--- config.mk ---
export PLATFORM = ihp-sg13g2
export DESIGN_NAME = mem_master
export DESIGN_NICKNAME = d
export VERILOG_FILES = /design/src/rtl/mem_master_pkg.sv /design/src/rtl/mem_beat_counter.sv /design/src/rtl/mem_master.sv
export SDC_FILE = /design/constraint.sdc
export NUM_CORES = 1
export LEC_CHECK = 0
export BUFFER_PORTS_ARGS = -buffer_cell sg13g2_buf_2
export CORE_ASPECT_RATIO = 1.4
export CORE_MARGIN = 18
export CORE_UTILIZATION = 45
export CTS_CLUSTER_DIAMETER = 40
export DETAILED_ROUTE_END_ITERATION = 12
export MAX_ROUTING_LAYER = Metal4
export PLACE_DENSITY_LB_ADDON = 0.08
export SYNTH_ARGS = -nofsm -noshare
export SYNTH_HDL_FRONTEND = slang
export SYNTH_HIERARCHICAL = 1
export SYNTH_SLANG_ARGS = --single-unit
--- constraint.sdc ---
create_clock -name clk -period 3.7 [get_ports clk]
set_input_delay 0.37 -clock clk [delete_from_list [all_inputs] [get_ports clk]]
set_output_delay 0.37 -clock clk [all_outputs]
set_load 0.01 [all_outputs]
--- src/rtl/mem_master_pkg.sv ---
// Shared types and defaults for the word-memory initiator.
// Imported by mem_master and mem_beat_counter.
package mem_master_pkg;

    localparam int ADDR_W_DEF = 5;
    localparam int DATA_W_DEF = 32;

    typedef enum logic [2:0] {
        IDLE,
        WR_WAIT,
        WR_PULSE,
        RD_WAIT,
        RD_HOLD
    } state_t;

endpackage

--- src/rtl/mem_beat_counter.sv ---
// Wrapping memory address plus beat count / last-beat flag.
// The address register is what drives the memory port directly.
module mem_beat_counter
    import mem_master_pkg::*;
#(
    parameter int ADDR_W = ADDR_W_DEF
) (
    input  logic              clk,
    input  logic              reset,
    input  logic              load,
    input  logic              advance,
    input  logic [ADDR_W-1:0] start_addr,
    input  logic [ADDR_W-1:0] len,
    output logic [ADDR_W-1:0] addr,
    output logic              last
);

    logic [ADDR_W-1:0] count;
    logic [ADDR_W-1:0] len_q;

    always_ff @(posedge clk) begin
        if (reset) begin
            addr  <= '0;
            count <= '0;
            len_q <= '0;
        end else if (load) begin
            addr  <= start_addr;
            count <= '0;
            len_q <= len;
        end else if (advance) begin
            addr  <= addr + 1'b1;
            count <= count + 1'b1;
        end
    end

    assign last = (count == len_q);

endmodule

--- src/rtl/mem_master.sv ---
// Single/burst read-write initiator for a combinational word memory.
// Write strobes (mem_read=0) are registered and last exactly one cycle.
module mem_master
    import mem_master_pkg::*;
#(
    parameter int ADDR_W   = ADDR_W_DEF,
    parameter int DATA_W   = DATA_W_DEF,
    parameter int READ_LAT = 1
) (
    input  logic              clk,
    input  logic              reset,
    input  logic              req_valid,
    output logic              req_ready,
    input  logic              req_write,
    input  logic [ADDR_W-1:0] req_addr,
    input  logic [ADDR_W-1:0] req_len,
    input  logic              wr_valid,
    output logic              wr_ready,
    input  logic [DATA_W-1:0] wr_data,
    output logic              rd_valid,
    input  logic              rd_ready,
    output logic [DATA_W-1:0] rd_data,
    output logic              done,
    output logic [ADDR_W-1:0] mem_addr,
    output logic [DATA_W-1:0] mem_in,
    output logic              mem_read,
    input  logic [DATA_W-1:0] mem_out
);

    localparam int LAT_W = (READ_LAT > 1) ? $clog2(READ_LAT) : 1;
    localparam logic [LAT_W-1:0] LAT_INIT = LAT_W'(READ_LAT - 1);

    state_t state, state_next;
    logic [LAT_W-1:0] lat_cnt;
    logic last;
    logic accept, wr_take, advance, finish, capture;

    mem_beat_counter #(.ADDR_W(ADDR_W)) u_beat (
        .clk        (clk),
        .reset      (reset),
        .load       (accept),
        .advance    (advance),
        .start_addr (req_addr),
        .len        (req_len),
        .addr       (mem_addr),
        .last       (last)
    );

    always_ff @(posedge clk) begin
        if (reset) state <= IDLE;
        else       state <= state_next;
    end

    always_comb begin
        state_next = state;
        unique case (state)
            IDLE:     if (accept) state_next = req_write ? WR_WAIT : RD_WAIT;
            WR_WAIT:  if (wr_take) state_next = WR_PULSE;
            WR_PULSE: state_next = last ? IDLE : WR_WAIT;
            RD_WAIT:  if (capture) state_next = RD_HOLD;
            RD_HOLD: begin
                if (finish)       state_next = IDLE;
                else if (advance) state_next = RD_WAIT;
            end
            default:  state_next = IDLE;
        endcase
    end

    always_comb begin
        req_ready = 1'b0;
        wr_ready  = 1'b0;
        accept    = 1'b0;
        wr_take   = 1'b0;
        advance   = 1'b0;
        finish    = 1'b0;
        capture   = 1'b0;
        unique case (state)
            IDLE: begin
                req_ready = 1'b1;
                accept    = req_valid;
            end
            WR_WAIT: begin
                wr_ready = 1'b1;
                wr_take  = wr_valid;
            end
            WR_PULSE: begin
                advance = !last;
                finish  = last;
            end
            RD_WAIT:  capture = (lat_cnt == '0);
            RD_HOLD: begin
                advance = rd_valid && rd_ready && !last;
                finish  = rd_valid && rd_ready && last;
            end
            default: ;
        endcase
    end

    // Latency counter restarts whenever mem_addr takes a new value.
    always_ff @(posedge clk) begin
        if (reset) begin
            mem_read <= 1'b1;
            mem_in   <= '0;
            rd_valid <= 1'b0;
            rd_data  <= '0;
            done     <= 1'b0;
            lat_cnt  <= '0;
        end else begin
            done     <= finish;
            mem_read <= !wr_take;
            if (wr_take) mem_in <= wr_data;
            if (accept || advance)
                lat_cnt <= LAT_INIT;
            else if (state == RD_WAIT && lat_cnt != '0)
                lat_cnt <= lat_cnt - 1'b1;
            if (capture) begin
                rd_data  <= mem_out;
                rd_valid <= 1'b1;
            end else if (state == RD_HOLD && rd_ready) begin
                rd_valid <= 1'b0;
            end
        end
    end

endmodule

==> Yosys cells after proc, flatten, opt, wreduce, memory -nomap -nowiden <==
Cells that the tools add are included.
{ "totals": {"regBits": 86, "inputBits": 80, "output_inout_bits": 74, "word_cells": 56} }
{ "op_classes": {"n_addsub": 3, "n_eq_ne": 9, "muxes": 19, "n_bitwise": 1, "n_reduce_logical": 14} }
{ "op_table": {"columns": ["operator", "count"], "rows": [
  ["$mux 3", 5],
  ["$pmux 3 s5", 1],
  ["$add 5x1->5 const B", 2],
  ["$mux 5", 2],
  ["$mux 1", 8],
  ["$eq 3x2->1 const B", 2],
  ["$ne 2x2->1 const B", 3],
  ["$eq 5x5->1", 1],
  ["$logic_and 1x1->1", 5],
  ["$pmux 1 s2", 2],
  ["$reduce_and 4->1", 1],
  ["$reduce_bool 2->1", 2],
  ["$reduce_or 2->1", 2],
  ["$eq 3x1->1 const B", 1],
  ["$eq 3x3->1 const B", 1],
  ["$logic_not 3->1", 1],
  ["$ne 3x3->1 const B", 1],
  ["$logic_not 1->1", 2],
  ["$mux 2", 1],
  ["$logic_or 1x1->1", 1],
  ["$not 1->1", 1],
  ["$sub 1x1->1 const B", 1]
]} }

==> Logic depth before layout (Yosys ltp) <==
{ "logic_depth": {"depth_word": 7, "mapped_depth": 8, "mapped_depth_nobuf": 7} }

==> Cells and area by module <==
The synthesis kept the hierarchy.
{ "modules_own_cells": {"columns": ["mod", "n_inst", "cells_per_inst", "area_each_um2", "seq_area_each_um2"], "rows": [
  ["mem_master", 1, 342, 6060.1, 3478.2],
  ["mem_beat_counter", 1, 84, 1417.0, 734.8]
]} }

==> Least setup slack after synthesis <==
Ideal clock, no wire load.
{ "synth_timing": {"kind": "input-to-reg", "startpoint": "input rd_ready", "endpoint": "register u_beat.addr[4]", "setup_time_ps": 120, "t_arrival_ps": 1223, "t_required_ps": 3580, "setup_slack_ps": 2357, "path_stages": 7, "cell_sequence": "and2_1 a21oi_1 nor3_1 buf_8 nand4_1 or4_1 nand3_1"} }
{ "synth_between": {"elab_chain_cells": 4} }
{ "synth_lines": {"columns": ["item", "line_no", "text"], "rows": [
  ["start, declared", "mem_master.sv:21", "input logic rd_ready,"],
  ["$logic_and 1x1->1 (2 in series)", "mem_master.sv:92", "advance = rd_valid && rd_ready && !last;"],
  ["$pmux 1 s2", "mem_master.sv:77", "unique case (state)"],
  ["net advance", "mem_master.sv:36", "logic accept, wr_take, advance, finish, capture;"],
  ["$reduce_bool 2->1 (no source line)", null, null],
  ["end signal, assigned", "mem_beat_counter.sv:27", "addr <= start_addr;"],
  ["end signal, assigned", "mem_beat_counter.sv:31", "addr <= addr + 1'b1;"],
  ["end, declared", "mem_beat_counter.sv:14", "output logic [ADDR_W-1:0] addr,"]
]} }
The timed path passes the listed nets, and every way through them passes these cells.
A chain may end at the register's enable or synchronous reset.

==> Final worst setup path <==
{ "layout_timing": {"startpoint": "register state[1]", "endpoint": "register u_beat.addr[4]"} }
{ "layout_between": {"elab_chain_cells": 3, "elab_cells_between_ends": 7} }
{ "layout_lines": {"columns": ["item", "line_no", "text"], "rows": [
  ["start, declared", "mem_master.sv:33", "state_t state, state_next;"],
  ["start signal, assigned", "mem_master.sv:51", "else state <= state_next;"],
  ["$eq 3x3->1 / $eq 3x2->1 (equally long branches)", "mem_master.sv:77", null],
  ["$pmux 1 s2 (*)", "mem_master.sv:77", null],
  ["net advance", "mem_master.sv:36", null],
  ["$reduce_bool 2->1 (no source line) (*)", null, null]
]} }
Mark *: on every way through the listed nets, which the timed path passes. The rest lies on a longest branch.

==> out/results.ini <==
[worst_setup_path]
crit_start = state[1]
critPathRequiredTime_ps = 3870
worst_path_most_repeated_cell = buf_1
slowest_delay_ps = 230
worstPathCellList = buf_1 > nor2b_1 > a21oi_1 > nor3_1 > buf_1 > nand4_1 > or4_1 > nand3_1
critPathMaxFanout = 7
crit_slowest_cell = or4_1
cp-start-kind = register
crit_family = simple AND/OR/NAND/NOR gates
critPathBufInv = 2
regToRegStartpoint = state[1]
critical_path_arrival_ps = 1800
cp-end-kind = register
worstSetupPathType = reg2reg

[routing]
metal4_length_um = 181
wl_per_cell_um = 22.2
vias = 3418
wl_metal3_um = 6630
postRouteAntennaNets = 0
drt_pass1_iterations = 4
wl_um = 15500
routed_via_density = 4.90
drc = 0
metal2Wirelength_um = 8690
drt_iter0_markers = 164
top_layer_used = Metal4

[synth]
synth_top_cell_by_area = dfrbpq_1
ys_seq_elements = 86
synthSimpleGateAreaFrac_pct = 22.1
ys_types = 35
synth_compound_area_share_pct = 13.4
synth_comb_area_leader = simple AND/OR/NAND/NOR gates
ys_seq_area_share_pct = 56.3
syn_area_per_cell_um2 = 17.6
synthMuxAreaShare_pct = 0
synth_area_leaders = dfrbpq_1 56%, nand2_1 11%, a21oi_1 5.9%, a21oi_2 5.6%, nand2_2 4.2%
synth_cells = 426
synthXorXnorAreaFrac_pct = 2.52
yosys_warnings = 4
synth_top_area_share_pct = 56.3
synth_area_um2 = 7480

[die]
coreArea_um2 = 16400
die_x_um = 145
num_rows = 40
taps = 0
die_area_um2 = 27300
die_h_um = 189
initial_utilization_pct = 45.6
io_pins = 154

[final_layout]
areaGrowthSynthToFinish_pct = 36.4
fillCellCount = 885
diodes = 0
utilization_pct = 62.2
nNetsFinal = 769
layout-drive-gt1-share_pct = 33.7
register_area_um2 = 4210
multi_input_area_um2 = 2840

[grt]
antenna_found_initial = 0
grt_pass1_vias = 3695
grt_max_degree = 17
grt_pass1_wl_um = 23900
track_usage_pct = 10.8
grt_overflow = 0

[run_status]
violations = max-fanout violations
status = finished with violations

[cts]
cts_tree = built
cts_hold_buf = 0
cts_resized = 0
h-tree-depth = 4
root_buffer = buf_8
clock-sinks = 86
clk_pin_slew_worst_paths_ps = 30
clock_latency_ps = 290
clockBufferDepth = 2
cts_setup_buffers = 0
cts_buffers = 17

[timing]
rsz0062_at_grt = false
max_freq_mhz = 614
drv_slew = 0
final_hold_viol_count = 0
setup_viol = 0
fin_hold_ws_ps = 226
worst_pin_slew_ps = 339
min_period_ps = 1630
slew_headroom_pct = 86.5
clock_skew_ps = 2.31
drv_fanout = 1
period_share_pct = 44.1
timing.setup.tns_ps = 0

[pwr]
power_density_nw_per_um2 = 280
power_frac_seq_pct = 51.0
swShare_pct = 21.0
switchingPower_mw = 0.599
p_leak_nw = 442
combPwrFrac_pct = 15.8
p_int_mw = 2.25
ir_worst_vdd_v = 0.00594
clkPwrFrac_pct = 33.2

[worst_hold_path]
hp-class = in2reg
hold_path.startpoint = reset

[placement]
place_hpwl_um = 12700
gp_congestion = 0.698
portBuffers = 153

[flow_run]
cap_violations = 0

[per-stage QoR]
step	setup WS (ps)	cells	power, mW	cell area [µm²]
3_3_place_gp	2130	670	1.91	9390
2_1_floorplan	2360	510	1.77	8090
4_1_cts	2070	697	2.88	10200
6_report	2070	697	2.85	10200
5_1_grt	1950	697	2.97	10200
3_5_place_dp	2090	670	1.92	9390
[path summary, 6_finish.rpt]
path	endpoint	slack, ps	cells past startpoint
min	u_beat/len_q[2]	230	2
max	u_beat/addr[4]	2070	8
max reg2reg	u_beat/addr[4]	2070	8
min reg2reg	mem_in[9]	300	2
[layer usage]
layer	up-vias	track usage, %
Metal1	1914	-
Metal2	1467	20.4
Metal3	37	11.8
Metal4	0	0.0505
Metal5	-	-
[power groups by stage]
stage | Combinational [mW] | Clock [mW] | Sequential (mW)
after floorplan | 0.297 | 0 | 1.48
after global placement | 0.447 | 0 | 1.46
after CTS | 0.457 | 0.966 | 1.46
final | 0.451 | 0.945 | 1.45
after detailed placement | 0.455 | 0 | 1.47
after global routing | 0.504 | 0.999 | 1.46
[placed cells by master (no fill, tap or decap), drive strengths merged]
cell,instances
and3,1
inv,18
xnor2,5
xor2,8
nor4,3
or4,1
a21oi,78
dfrbpq,86
or3,1
nand3,8
nor2b,4
nor3,4
nand2,147
o21ai,8
nand2b,6
and4,1
buf,207
tiehi,86
a22oi,1
a21o,1
nor2,12
and2,5
a221oi,3
nand4,3
[cell usage after synthesis, drive strengths merged]
library cell / n
a21o: 1
a21oi: 78
a221oi: 3
a22oi: 1
and2: 5
and3: 1
and4: 1
buf: 30
dfrbpq: 86
inv: 8
nand2: 147
nand2b: 6
nand3: 8
nand4: 3
nor2: 12
nor2b: 4
nor3: 4
nor4: 3
o21ai: 8
or3: 1
or4: 1
tiehi: 2
xnor2: 5
xor2: 8
[cell families after synthesis]
group	Yosys count
simple gates	196
xor+xnor	13
other cells	2
flops	86
compound gates	91
buf+inv	38
[sequential cells by signal, summed over array words and instances (netlist names)]
signal	flops
done	1
u_beat/len_q	5
lat_cnt	1
mem_read	1
rd_data	32
u_beat/addr	5
u_beat/count	5
mem_in	32
rd_valid	1
state	3
[cell type report]
type | instances | area share [%]
flip-flops and latches | 86 | 41.3
multi-input cells | 300 | 27.9
repair buffers | 190 | 16.2
clock buffers | 17 | 7.35
tie cells | 86 | 6.12
inverters | 8 | 0.552
clock inverters | 10 | 0.534
[worst reg2reg max path, stage delays in order (launching register included)]
cell and delay [ps]:
dfrbpq_1 220, buf_1 220, nor2b_1 150, a21oi_1 50, nor3_1 180, buf_1 200, nand4_1 200, or4_1 230
nand3_1 40
Note: power is estimated with default switching activity, not from simulation.
